$ cat src/rtl/cobro_monedas_if.sv
// Coin/payment bus between the machine-side logic and the cobro_monedas stage.
interface cobro_monedas_if #(
  parameter int ANCHO_CREDITO = 5
);
  logic                     moneda_valida;
  logic [1:0]               moneda_valor;
  logic                     cancelar;
  logic [3:0]               precio;
  logic                     SELECCION_valida;
  logic                     listo;
  logic                     PAGO_RECIBIDO;
  logic [ANCHO_CREDITO-1:0] credito;
  logic [ANCHO_CREDITO-1:0] vuelto;
  logic                     vuelto_valido;
  logic                     moneda_rechazada;

  modport slave (
    input  moneda_valida, moneda_valor, cancelar, precio, SELECCION_valida, listo,
    output PAGO_RECIBIDO, credito, vuelto, vuelto_valido, moneda_rechazada
  );

  modport master (
    output moneda_valida, moneda_valor, cancelar, precio, SELECCION_valida, listo,
    input  PAGO_RECIBIDO, credito, vuelto, vuelto_valido, moneda_rechazada
  );
endinterface

$ cat src/rtl/cobro_monedas.sv
// Coin payment stage: accumulates credit against the selected price, holds payment until the
// drink is ready, then returns change. Optional inactivity refund enabled by COBRO_TIMEOUT_EN.
module cobro_monedas #(
  parameter int ANCHO_CREDITO  = 5,
  parameter int TIMEOUT_CICLOS = 255
) (
  input  logic            clk,
  input  logic            reset,
  cobro_monedas_if.slave  bus
);

  typedef enum logic [1:0] {
    ESPERA     = 2'd0,
    COBRANDO   = 2'd1,
    PAGADO     = 2'd2,
    DEVOLUCION = 2'd3
  } estado_t;

  function automatic logic [ANCHO_CREDITO-1:0] valor_moneda(input logic [1:0] codigo);
    case (codigo)
      2'b00:   valor_moneda = ANCHO_CREDITO'(1);
      2'b01:   valor_moneda = ANCHO_CREDITO'(2);
      2'b10:   valor_moneda = ANCHO_CREDITO'(5);
      default: valor_moneda = ANCHO_CREDITO'(10);
    endcase
  endfunction

  estado_t                  r_estado, w_estado_sig;
  logic [3:0]               r_precio, w_precio_sig;
  logic [ANCHO_CREDITO-1:0] r_credito, w_credito_sig;
  logic [ANCHO_CREDITO-1:0] r_vuelto, w_vuelto_sig;
  logic                     r_pago, w_pago_sig;
  logic                     r_vuelto_valido;
  logic                     r_rechazo, w_rechazo_sig;
  logic                     w_acepta;
  logic                     w_timeout;
  logic [ANCHO_CREDITO-1:0] w_suma;
  logic [ANCHO_CREDITO-1:0] w_precio_ext;

  // Credit is always below the price (<=15) before a coin, so the sum never exceeds 24.
  assign w_suma       = r_credito + valor_moneda(bus.moneda_valor);
  assign w_precio_ext = ANCHO_CREDITO'(r_precio);

`ifdef COBRO_TIMEOUT_EN
  logic [15:0] r_cnt_inactivo;

  assign w_timeout = (r_estado == COBRANDO) && (r_credito != '0) &&
                     (r_cnt_inactivo == 16'(TIMEOUT_CICLOS - 1));

  always_ff @(posedge clk or negedge reset) begin
    if (!reset) begin
      r_cnt_inactivo <= '0;
    end else if (r_estado == COBRANDO && w_estado_sig == COBRANDO &&
                 r_credito != '0 && !w_acepta) begin
      r_cnt_inactivo <= r_cnt_inactivo + 16'd1;
    end else begin
      r_cnt_inactivo <= '0;
    end
  end
`else
  logic w_unused_timeout;
  assign w_unused_timeout = (TIMEOUT_CICLOS == 0);
  assign w_timeout        = 1'b0;
`endif

  always_comb begin
    w_estado_sig  = r_estado;
    w_precio_sig  = r_precio;
    w_credito_sig = r_credito;
    w_vuelto_sig  = r_vuelto;
    w_pago_sig    = r_pago;
    w_rechazo_sig = 1'b0;
    w_acepta      = 1'b0;
    case (r_estado)
      ESPERA: begin
        w_credito_sig = '0;
        w_rechazo_sig = bus.moneda_valida;
        if (bus.SELECCION_valida && bus.precio != 4'd0) begin
          w_precio_sig = bus.precio;
          w_estado_sig = COBRANDO;
        end
      end
      COBRANDO: begin
        if (bus.cancelar || !bus.SELECCION_valida) begin
          w_rechazo_sig = bus.moneda_valida;
          w_credito_sig = '0;
          if (r_credito != '0) begin
            w_vuelto_sig = r_credito;
            w_estado_sig = DEVOLUCION;
          end else begin
            w_estado_sig = ESPERA;
          end
        end else if (bus.moneda_valida) begin
          w_acepta      = 1'b1;
          w_credito_sig = w_suma;
          if (w_suma >= w_precio_ext) begin
            w_vuelto_sig = w_suma - w_precio_ext;
            w_pago_sig   = 1'b1;
            w_estado_sig = PAGADO;
          end
        end else if (w_timeout) begin
          w_vuelto_sig  = r_credito;
          w_credito_sig = '0;
          w_estado_sig  = DEVOLUCION;
        end
      end
      PAGADO: begin
        // Drink is committed: cancel and loss of selection no longer matter here.
        w_rechazo_sig = bus.moneda_valida;
        w_pago_sig    = 1'b1;
        if (bus.listo) begin
          w_pago_sig    = 1'b0;
          w_credito_sig = '0;
          if (r_vuelto != '0) begin
            w_estado_sig = DEVOLUCION;
          end else begin
            w_vuelto_sig = '0;
            w_estado_sig = ESPERA;
          end
        end
      end
      DEVOLUCION: begin
        w_rechazo_sig = bus.moneda_valida;
        w_credito_sig = '0;
        w_vuelto_sig  = '0;
        w_estado_sig  = ESPERA;
      end
      default: begin
        w_estado_sig = ESPERA;
      end
    endcase
  end

  always_ff @(posedge clk or negedge reset) begin
    if (!reset) begin
      r_estado        <= ESPERA;
      r_precio        <= '0;
      r_credito       <= '0;
      r_vuelto        <= '0;
      r_pago          <= 1'b0;
      r_vuelto_valido <= 1'b0;
      r_rechazo       <= 1'b0;
    end else begin
      r_estado        <= w_estado_sig;
      r_precio        <= w_precio_sig;
      r_credito       <= w_credito_sig;
      r_vuelto        <= w_vuelto_sig;
      r_pago          <= w_pago_sig;
      r_vuelto_valido <= (w_estado_sig == DEVOLUCION);
      r_rechazo       <= w_rechazo_sig;
    end
  end

  assign bus.PAGO_RECIBIDO    = r_pago;
  assign bus.credito          = r_credito;
  assign bus.vuelto           = r_vuelto;
  assign bus.vuelto_valido    = r_vuelto_valido;
  assign bus.moneda_rechazada = r_rechazo;

endmodule
$ cat src/flat_wrapper.sv
// flat-port wrapper written by rule: the top's interface ports become plain ports
module cobro_monedas_flat 
#(
  parameter int ANCHO_CREDITO  = 5,
  parameter int TIMEOUT_CICLOS = 255
)
  (clk, reset, bus_moneda_valida, bus_moneda_valor, bus_cancelar, bus_precio, bus_SELECCION_valida, bus_listo, bus_PAGO_RECIBIDO, bus_credito, bus_vuelto, bus_vuelto_valido, bus_moneda_rechazada);
  cobro_monedas_if #(.ANCHO_CREDITO(ANCHO_CREDITO)) bus_i ();
  input  logic clk;
  input  logic reset;
  input wire logic [$bits(bus_i.moneda_valida)-1:0] bus_moneda_valida;
  input wire logic [$bits(bus_i.moneda_valor)-1:0] bus_moneda_valor;
  input wire logic [$bits(bus_i.cancelar)-1:0] bus_cancelar;
  input wire logic [$bits(bus_i.precio)-1:0] bus_precio;
  input wire logic [$bits(bus_i.SELECCION_valida)-1:0] bus_SELECCION_valida;
  input wire logic [$bits(bus_i.listo)-1:0] bus_listo;
  output wire logic [$bits(bus_i.PAGO_RECIBIDO)-1:0] bus_PAGO_RECIBIDO;
  output wire logic [$bits(bus_i.credito)-1:0] bus_credito;
  output wire logic [$bits(bus_i.vuelto)-1:0] bus_vuelto;
  output wire logic [$bits(bus_i.vuelto_valido)-1:0] bus_vuelto_valido;
  output wire logic [$bits(bus_i.moneda_rechazada)-1:0] bus_moneda_rechazada;
  assign bus_i.moneda_valida = bus_moneda_valida;
  assign bus_i.moneda_valor = bus_moneda_valor;
  assign bus_i.cancelar = bus_cancelar;
  assign bus_i.precio = bus_precio;
  assign bus_i.SELECCION_valida = bus_SELECCION_valida;
  assign bus_i.listo = bus_listo;
  assign bus_PAGO_RECIBIDO = bus_i.PAGO_RECIBIDO;
  assign bus_credito = bus_i.credito;
  assign bus_vuelto = bus_i.vuelto;
  assign bus_vuelto_valido = bus_i.vuelto_valido;
  assign bus_moneda_rechazada = bus_i.moneda_rechazada;
  cobro_monedas #(.ANCHO_CREDITO(ANCHO_CREDITO), .TIMEOUT_CICLOS(TIMEOUT_CICLOS)) u_core (.clk(clk), .reset(reset), .bus(bus_i));
endmodule
$ cat config.mk
export PLATFORM = asap7
export DESIGN_NAME = cobro_monedas_flat
export DESIGN_NICKNAME = d
export VERILOG_FILES = /design/src/rtl/cobro_monedas_if.sv /design/src/rtl/cobro_monedas.sv /design/src/flat_wrapper.sv
export SDC_FILE = /design/constraint.sdc
export NUM_CORES = 1
export LEC_CHECK = 0
export BUFFER_PORTS_ARGS = -buffer_cell BUFx2_ASAP7_75t_R
export CELL_PAD_IN_SITES_DETAIL_PLACEMENT = 0
export CELL_PAD_IN_SITES_GLOBAL_PLACEMENT = 1
export CORE_MARGIN = 1.2
export CORE_UTILIZATION = 40
export CORNER = BC
export DETAILED_ROUTE_END_ITERATION = 12
export MAX_ROUTING_LAYER = M5
export PLACE_DENSITY = 0.82
export SETUP_SLACK_MARGIN = 5.0
export SLEW_MARGIN = 20
export SYNTH_ARGS = -nofsm -noshare
export SYNTH_HDL_FRONTEND = slang
export SYNTH_SLANG_ARGS = --single-unit
$ cat constraint.sdc
# times in ps, capacitances in fF
create_clock -name clk -period 300 [get_ports clk]
set_input_delay 45 -clock clk [delete_from_list [all_inputs] [get_ports clk]]
set_output_delay 45 -clock clk [all_outputs]
set_load 5 [all_outputs]
Word-level counts from Yosys, hierarchy flattened:

Cells that the tools add are included.
Widths: inputs -> output; s select.

* flip-flop bits (word level): 19
* output and inout port bits: 13
* logic and storage cells: 67

* $add $sub $neg: 2
* order comparisons: 1
* eq/ne operators: 14
* mux-type cells: 27
* reductions and logical operators: 16

Operators with widths (count)
* $mux 5: 9
* $pmux 5 s3: 2
* $mux 2: 7
* $pmux 4 s3: 1
* $reduce_bool 5->1: 2
* $eq 2x2->1 const B: 4
* $ne 2x2->1 const B: 4
* $pmux 2 s4: 1
* $reduce_and 6->1: 1
* $add 5x4->5: 1
* $ge 5x4->1: 1
* $mux 1: 5
* $sub 5x4->5: 1
* $eq 2x1->1 const B: 2
* $logic_not 2->1: 2
* $pmux 1 s2: 2
* $reduce_and 2->1: 2
* $reduce_and 4->1: 1
* $reduce_bool 4->1: 1
* $ne 3x1->1 const B: 1
* $ne 3x2->1 const B: 1
* $ne 3x3->1 const B: 1
* $reduce_bool 3->1: 1
* $reduce_or 3->1: 1
* other kinds (6): 6

Logic depth before layout (Yosys ltp):

Gate-level depths: netlist (run 1).

* depth after elaboration: 9
* gate-level depth with buffers: 11
* mapped depth without buffers: 11

Worst setup path before layout (run 1):

Ideal clock, no wire load.

* path type: register to register
* from: reg u_core.r_credito[0], in the netlist u_core.bus.credito[0]
* to: reg u_core.r_vuelto[0], in the netlist u_core.bus.vuelto[0]
* setup time: 14.7 ps
* data arrival time: 321.7 ps
* setup slack: -36.4 ps
* stages on the path, launching flop included: 11
* path buffers: 0
* period minus slack after synthesis: 336.4 ps
* cells stage by stage: DFFASRHQNx1 -> AND2x2 -> NOR2x1 -> FAx1 -> FAx1 -> XNOR2x2 -> OR3x2 -> AND4x1 -> AO221x2 -> INVx1 -> OA21x2

* word-level cells in the longest chain between the ends: 6
* elaborated cells between the ends (all ways): 12

RTL lines
* from (decl): RTL line cobro_monedas.sv:30 `logic [ANCHO_CREDITO-1:0] r_credito, w_credito_sig;`
* from (signal assigned): RTL line cobro_monedas.sv:146 `r_credito <= w_credito_sig;`
* $add 5x4->5: RTL line cobro_monedas.sv:41 `assign w_suma = r_credito + valor_moneda(bus.moneda_valor);`
* $sub 5x4->5: RTL line cobro_monedas.sv:97 `w_vuelto_sig = w_suma - w_precio_ext;`
* $mux 5: RTL line cobro_monedas.sv:96 `if (w_suma >= w_precio_ext) begin`
* $mux 5: RTL line cobro_monedas.sv:93 `end else if (bus.moneda_valida) begin`
* $mux 5: RTL line cobro_monedas.sv:84 `if (bus.cancelar || !bus.SELECCION_valida) begin`
* $pmux 5 s3: RTL line cobro_monedas.sv:74 `case (r_estado)`
* to (signal assigned): RTL line cobro_monedas.sv:147 `r_vuelto <= w_vuelto_sig;`
* to (decl): RTL line cobro_monedas.sv:31 `logic [ANCHO_CREDITO-1:0] r_vuelto, w_vuelto_sig;`

Parallel ways exist; a longest one is shown, timed or not. The select of a mux whose other input is x is not followed.
A chain may end at the register's enable or synchronous reset.

Worst setup path in the final report (run 1):

Same ends and word-level chain as after synthesis.

==> flow_summary.ini, run 1 <==
[finish]
nets = 217
fin_util_pct = 52.16
drive_gt1_share_pct = 37.81
area_growth_pct = 25.84
diodes = 0

[clocking]
cts_made_buffers = 3
clk_latency_ps = 36
clock-sinks = 19
cts_buffer_depth = 2
h-tree-depth = 1
clkTransAtPathRegs_ps = 28
cts_tree = built
cts_hold_buf = 0
cts_root_buf = BUFx2

[synth]
synthArstFlopShare_pct = 100.0
synth_common_cells = INVx1, DFFASRHQNx1, AO21x1
yosysUniqueCellTypes = 31
ys_ff_latch = 19
synth.avg_cell_area_sq_um = 0.1296
synth_seq_area_share_pct = 37.54
yosys_warnings = 1
synth_top_area_share_pct = 37.54
synth_flop_cell = DFFASRHQNx1
netlist_instances = 148
yosysMostFrequentCell = INVx1
synth_area_leaders = DFFASRHQNx1, INVx1, AO21x1
netlist_area_sq_um = 19.19
yosysTopAreaCell = DFFASRHQNx1

[detailed_routing]
vias = 1473
wl_um = 403
drc = 0
antenna_left = 0
first_iter_violations = 33
drt_pass1_iterations = 3
vias_per_cell = 5.869
wire_per_inst_um = 1.606

[pwr]
p_sw_share_pct = 42.33
peakVddDrop_v = 0.003922
leakage_nw = 13.16
power_frac_seq_pct = 30.2
power_density_mw_per_mm2 = 20000
netSwitchingPower_mw = 0.2044
pwr-share-comb_pct = 59.6
internal-power_mw = 0.2785
pwr-share-clk_pct = 10.3

[setup_path]
worstPathArrival_ps = 320
worst_ep_required_time_ps = 324
path_class = register to register
end_kind = register
startpoint_type = register
cp_max_fo = 7
worstRegToRegCells = 10

[global_routing]
grt_max_degree = 20
grt_pass1_wl_um = 660
grt_pass1_vias = 1489
track_usage_pct = 7.515
gr-total-overflow = 0

[floorplan]
die_area_sq_um = 86.96
pin_count = 25
fp.dieW_um = 9.325
core_area_sq_um = 46.29
start_util_pct = 41.45
die_h_um = 9.325
row_count = 25

[outcome]
status = complete, no violations

[sta]
tightest_slew_ps = 62.55
finClkSkew_ps = 3.290
rsz0062_at_grt = true
finalWorstSetupSlack_ps = 3.846
finalCriticalPeriod_ps = 296.2
fmax_mhz = 3377
holdWs_ps = 12.77
max_slew_margin_pct = 80.45
hold_violations = 0
finalSetupTns_ps = 0
fin_crit_sh_pct = 98.72
drv_slew = 0
setup_viol = 0

[hold_path]
hold_path_class = primary input to asynchronous set/reset pin

[placed_design]
portBuffers = 24
post-place-ws_ps = -22.39
gp_congestion = 0.5928
hpwl_um = 332.7

[job]
cap_violations = 0
-- layout make-up --
class	count	area (sq um)
Tie cell	19	0.8311
Tap cell	50	1.458
Multi-Input combinational cell	97	10.51
Clock inverter	1	0.08748
Inverter	29	1.298
Sequential cell	19	7.203
Timing Repair Buffer	33	2.537
Fill cell	286	22.15
Clock buffer	3	0.2187
-- cells by family after synthesis --
kind of cell | share of synthesized area, %
AND/OR/NAND/NOR | 23.48
XOR/XNOR | 7.599
flip-flops | 37.54
buffers and inverters | 7.447
other | 0.2280
AO/OA/AOI/OAI | 19.83
adder cells (fa/ha/maj) | 3.875
-- metrics by stage --
step                      cell area, sq um  total power, mW  instances
after floorplan                      19.99           0.3862        166
after global placement               23.58           0.4324        244
after detailed placement             23.58           0.4349        244
after CTS                            23.97           0.4834        249
after global routing                 24.14           0.5023        251
final                                24.14           0.4829        251
-- state kept, by name, summed over array words and instances, names as in the netlist --
name                         flops
u_core.bus.PAGO_RECIBIDO         1
u_core.bus.credito               5
u_core.bus.moneda_rechazada      1
u_core.bus.vuelto                5
u_core.bus.vuelto_valido         1
u_core.r_estado                  2
u_core.r_precio                  4
-- layer usage --
layer | vias up | part of all wire (%) | routed length (um) | track usage, %
M7 | - | 0 | 0 | -
M6 | 0 | 0 | 0 | -
M5 | 0 | 3.0 | 12 | 1.698
M4 | 14 | 5.7 | 23 | 1.259
M3 | 77 | 52 | 208 | 12.77
M2 | 801 | 39 | 159 | 12.08
M1 | 581 | - | - | -
-- what timing repair did --
action	4_1_cts	5_1_grt
endpoints found under the hold margin	0	0
gates resized for setup	0	0
endpoints found under the setup margin	5	6
pin swaps	1	1
setup buffers	1	2
-- worst max-delay path, stage by stage (launching register included) --
cell         delay [ps]
DFFASRHQNx1          46
AND2x2               18
NOR2x1               10
FAx1                 24
FAx1                 49
XNOR2x2              33
OR3x2                26
AND4x1               16
AO221x2              34
INVx2                11
OA21x2               16
-- placed cells by master (no fill, tap or decap) --
cell type	Yosys	layout
AND2x2	9	9
AND3x1	4	4
AND4x1	3	3
AND4x2	1	1
AND5x1	2	2
AO21x1	12	12
AO21x2	3	3
AO221x1	1	1
AO221x2	1	1
AO32x1	5	5
BUFx2	2	27
BUFx3	0	9
DFFASRHQNx1	19	19
FAx1	3	3
INVx1	28	27
INVx2	1	2
INVx4	0	1
MAJx2	1	1
NAND2x1	11	11
NAND3x1	1	1
NOR2x1	7	7
OA211x2	5	5
OA21x2	7	7
OAI21x1	1	1
OAI22x1	1	1
OR3x1	4	4
OR3x2	2	2
OR4x1	3	3
OR5x1	1	1
TIEHIx1	1	19
XNOR2x1	1	1
XNOR2x2	6	6
XOR2x2	2	2
-- power by group through the flow --
stage               clock [mW]  sequential (mW)  combinational [mW]
global route            0.0533            0.148               0.301
detailed placement           0            0.148               0.286
finish                  0.0496            0.146               0.288
global placement             0            0.148               0.285
CTS                     0.0502            0.146               0.287
floorplan                    0            0.145               0.242
-- path summary, 6_finish.rpt --
kind / from / endpoint / slack [ps]
worst max register to register: u_core.bus.credito[0] / u_core.bus.vuelto[0] / 4
min in group clk: bus_precio[2] / u_core.r_precio[2] / 20
worst min-delay path: reset / u_core.bus.vuelto[0] / 13
worst max-delay path: u_core.bus.credito[0] / u_core.bus.vuelto[0] / 4
max in group asynchronous: reset / u_core.bus.credito[2] / 272
worst min register to register: u_core.bus.vuelto[4] / u_core.bus.vuelto[4] / 53
Power figures use the tool's default switching activity.
==> run 2, diff against run 1 <==
CORE_ASPECT_RATIO = 1.25   (was unset)
CORE_UTILIZATION = 41   (was 40)
CTS_BUF_LIST = BUFx4_ASAP7_75t_R   (was unset)
HOLD_SLACK_MARGIN = 8.0   (was unset)
PLACE_DENSITY = 0.84   (was 0.82)
==> run 2 against run 1 <==
Compared with the run above:
- combinational power up 3%
- sequential share of layout area fell by 0.58 points
- critical path depth stayed put
- first-iteration DRC count grew 6.1%
- largest cell class unchanged
- highest routed layer unchanged
==> flow_summary.ini, run 2 (synthesized netlist as in run 1, its figures left out) <==
[outcome]
status = complete, no violations

[finish]
nFillCells = 251
diodes = 0
nets = 220
final_cell_mix = INVx1, BUFx2, DFFASRHQNx1, TIEHIx1
final_common_cell = INVx1
fin_cells = 258
area_growth_pct = 28.35
drive_gt1_share_pct = 38.73
fin_util_pct = 55.85
fin_area_sq_um = 24.63

[detailed_routing]
antenna_left = 0
vias_per_cell = 5.942
drt_pass1_iterations = 2
vias = 1533
wl_um = 434
first_iter_violations = 35
drc = 0
wire_per_inst_um = 1.682

[floorplan]
row_count = 27
die_area_sq_um = 85.59
pin_count = 25
die_h_um = 10.05
fp.dieW_um = 8.518
core_area_sq_um = 44.09
start_util_pct = 43.52

[placed_design]
hpwl_um = 354.7
post-place-ws_ps = -23.85
gp_congestion = 0.5183
portBuffers = 24
post-place-cells = 249
dpl-instance-area_sq_um = 23.78

[clocking]
clkTransAtPathRegs_ps = 16
cts_made_buffers = 3
clock-sinks = 19
cts_resized = 0
clk_latency_ps = 39
cts_root_buf = BUFx4
h-tree-depth = 1
cts_buffer_depth = 2
cts_tree = built

[global_routing]
grt_pass1_wl_um = 693
grt_max_degree = 20
track_usage_pct = 8.568
gr-total-overflow = 0
grt_pass1_vias = 1528

[setup_path]
end_kind = register
worst_ep_required_time_ps = 326
cp_max_fo = 7
cp_top_family = adder cells
path_buf_inv = 1
cpMostUsedCell = FAx1
r2r_setup_slack_ps = 5
path_cells = AND2x2, NOR2x1, FAx1, FAx1, XNOR2x2, OR3x2, AND4x1, AO221x2, INVx2, OA21x2
slowest_stage = FAx1
slowest_delay_ps = 46
worstPathArrival_ps = 321
path_class = register to register
startpoint_type = register

[job]
cap_violations = 0

[pwr]
finalPower_mw = 0.5050
leakage_nw = 13.57
peakVddDrop_v = 0.002990
power_density_mw_per_mm2 = 20510

[sta]
finalCriticalPeriod_ps = 295.4
hold_violations = 0
drv_slew = 0
finalWorstSetupSlack_ps = 4.554
tightest_slew_ps = 64.07
max_slew_margin_pct = 79.98
setup_viol = 0
finClkSkew_ps = 1.944
rsz0062_at_grt = true
fmax_mhz = 3385
fin_crit_sh_pct = 98.48

[hold_path]
hold_path_class = primary input to asynchronous set/reset pin
## run 2: cell types whose count changed in the layout (fill, tap and decap cells not counted)
cell | previous run | this run
BUFx2 | 27 | 24
BUFx3 | 9 | 12
BUFx4 | 0 | 4
INVx4 | 1 | 0
## run 2: power by group
group / internal [mW] / total [mW] / leakage, nW / switching [mW]
clock: 0.0319 / 0.0621 / 0.304 / 0.0302
sequential: 0.118 / 0.146 / 2.07 / 0.0279
combinational: 0.150 / 0.297 / 11.2 / 0.147
## run 2: path summary, 6_finish.rpt
kind | from | endpoint | cells past startpoint
min in group clk | bus_precio[2] | u_core.r_precio[2] | 2
worst min register to register | u_core.bus.vuelto[4] | u_core.bus.vuelto[4] | 2
max in group asynchronous | reset | u_core.bus.credito[2] | 1
worst max-delay path | u_core.bus.credito[0] | u_core.bus.vuelto[0] | 10
worst max register to register | u_core.bus.credito[0] | u_core.bus.vuelto[0] | 10
worst min-delay path | reset | u_core.bus.vuelto[3] | 1
## run 2: final cells by class
class | instances | area, sq um | area share, %
Sequential cell | 19 | 7.203 | 29.25
Multi-Input combinational cell | 97 | 10.51 | 42.69
Tap cell | 54 | 1.575 | 6.394
Inverter | 29 | 1.298 | 5.269
Timing Repair Buffer | 36 | 2.799 | 11.37
Tie cell | 19 | 0.8311 | 3.375
Clock buffer | 4 | 0.4082 | 1.658
## run 2: per-layer routing
layer  vias up  GRT usage [%]  wire (um)
M4          15          1.102         18
M3          69          15.61        244
M7           -              -          0
M1         587              -          -
M5           0          2.413         18
M2         862          12.21        152
M6           0              -          0
## run 2: what timing repair did
action,4_1_cts,5_1_grt
endpoints found under the setup margin,5,5
hold buffers,0,0
setup buffers,3,2
pin swaps,1,1
## run 2: worst reg2reg max path: stages, from the launching register on
cell and delay (ps):
DFFASRHQNx1 43, AND2x2 18, NOR2x1 11, FAx1 26, FAx1 47, XNOR2x2 33, OR3x2 26, AND4x1 15
AO221x2 35, INVx2 12, OA21x2 17
## run 2: per-stage QoR
| stage | TNS [ps] | hold slack, ps |
|---|---|---|
| after CTS | 0 | 14.22 |
| final | 0 | 13.36 |
| after global routing | -1.670 | 13.69 |
| after detailed placement | -125.0 | 51.20 |
| after floorplan | -147.4 | 28.10 |
| after global placement | -95.40 | 51.33 |
==> run 3, diff against run 2 <==
CTS_CLUSTER_SIZE = 10   (was unset)
PLACE_DENSITY = unset   (was 0.84)
PLACE_DENSITY_LB_ADDON = 0.25   (was unset)
==> run 3 against run 2 <==
Compared with the run above:
- power down 0.43%
- count of clock-buffer cells in the layout fell by 1
- maximum frequency up 0.24%
- utilization up 0.099 points
- die area unchanged
- combinational power about the same
- final cell count is the same
- critical path type unchanged
- largest power group unchanged
==> flow_summary.ini, run 3 (synthesized netlist as in run 1, its figures left out) <==
[detailed_routing]
antenna_left = 0
vias = 1533
drc = 0
vias_per_cell = 5.942
wl_um = 425
wire_per_inst_um = 1.647
drt_pass1_iterations = 2
first_iter_violations = 13

[sta]
finClkSkew_ps = 1.992
drv_slew = 0
finalWorstSetupSlack_ps = 5.254
fmax_mhz = 3393
tightest_slew_ps = 62.90
finalSetupTns_ps = 0
hold_violations = 0
fin_crit_sh_pct = 98.25
setup_viol = 0
finalCriticalPeriod_ps = 294.7
rsz0062_at_grt = true
max_slew_margin_pct = 80.34

[finish]
fin_util_pct = 55.95
drive_gt1_share_pct = 39.22
nFillCells = 272
nets = 220
final_cell_mix = INVx1, BUFx2, DFFASRHQNx1, TIEHIx1
diodes = 0
area_growth_pct = 28.57
final_common_cell = INVx1
fin_area_sq_um = 24.67

[floorplan]
row_count = 27
die_area_sq_um = 85.59
pin_count = 25
start_util_pct = 43.52
die_h_um = 10.05
fp.dieW_um = 8.518
core_area_sq_um = 44.09

[clocking]
clock-sinks = 19
cts_buffer_depth = 2
clkTransAtPathRegs_ps = 18
cts_tree = built
cts_made_buffers = 3
cts_hold_buf = 0
cts_root_buf = BUFx4
clk_latency_ps = 39
h-tree-depth = 1

[setup_path]
worst_ep_required_time_ps = 327
cp_max_fo = 7
reg2reg_from = u_core.bus.credito[0]
worstPathArrival_ps = 322
startpoint = u_core.bus.credito[0]
end_kind = register
r2r_setup_slack_ps = 5
path_class = register to register
startpoint_type = register

[placed_design]
hpwl_um = 337.9
dpl-instance-area_sq_um = 23.69
portBuffers = 24
gp_congestion = 0.5358
post-place-ws_ps = -19.80

[pwr]
peakVddDrop_v = 0.003371
finalPower_mw = 0.5029
leakage_nw = 13.63
power_density_mw_per_mm2 = 20380

[global_routing]
track_usage_pct = 8.160
grt_pass1_vias = 1513
grt_max_degree = 20
grt_pass1_wl_um = 674
gr-total-overflow = 0

[outcome]
status = complete, no violations

[job]
cap_violations = 0

[hold_path]
hold_path_class = primary input to asynchronous set/reset pin
-- run 3: changes by cell type in the layout (fill, tap and decap cells not counted), sizes merged --
cell / before / now
INV: 29 / 30
BUF: 40 / 39
-- run 3: final cells by class --
type / count / area [sq um] / share of cell area [%]
Clock buffer: 3 / 0.3062 / 1.241
Timing Repair Buffer: 36 / 2.799 / 11.35
Tie cell: 19 / 0.8311 / 3.369
Inverter: 29 / 1.298 / 5.260
Tap cell: 54 / 1.575 / 6.383
Clock inverter: 1 / 0.08748 / 0.3546
Multi-Input combinational cell: 97 / 10.57 / 42.85
Sequential cell: 19 / 7.203 / 29.20
-- run 3: path summary, 6_finish.rpt --
path / endpoint / depth (start not counted)
max reg2reg: u_core.bus.vuelto[0] / 10
min in group clk: u_core.r_precio[2] / 2
min reg2reg: u_core.bus.vuelto[4] / 2
max in group asynchronous: u_core.bus.credito[4] / 1
max: u_core.bus.vuelto[0] / 10
min: u_core.bus.vuelto[2] / 1
-- run 3: routing by layer --
metal  wire length, um  global-route usage (%)  part of all wire [%]  vias to the layer above
M3                 233                   14.14                    55                       69
M7                   0                       -                     0                        -
M2                 149                   12.28                    35                      861
M4                  23                   1.202                   5.4                       15
M5                  18                   2.413                   4.2                        0
M1                   -                       -                     -                      588
M6                   0                       -                     0                        0
-- run 3: what timing repair did --
action | in CTS | in global routing
pin swaps | 1 | 8
gates cloned | 0 | 0
setup endpoints to repair | 1 | 6
resized for setup | 0 | 1
setup buffers | 1 | 5
-- run 3: report_power, final --
part           internal (mW)  total, mW  switching (mW)
sequential             0.117      0.147          0.0293
clock                 0.0262     0.0605          0.0343
combinational          0.150      0.296           0.146
total                  0.293      0.503           0.210
-- run 3: worst max-delay path, cell delays in order (launching register included) --
cell	delay (ps)
DFFASRHQNx1	44
AND2x2	21
NOR2x2	9
FAx1	25
FAx1	46
XNOR2x2	33
OR3x2	25
AND4x1	14
AO221x2	34
INVx2	12
OA21x2	16
-- run 3: stage by stage --
stage | hold WS, ps | std cells
after global routing | 12.03 | 258
after global placement | 51.54 | 248
final | 11.91 | 258
after detailed placement | 51.86 | 248
after floorplan | 28.10 | 166
after CTS | 12.47 | 253
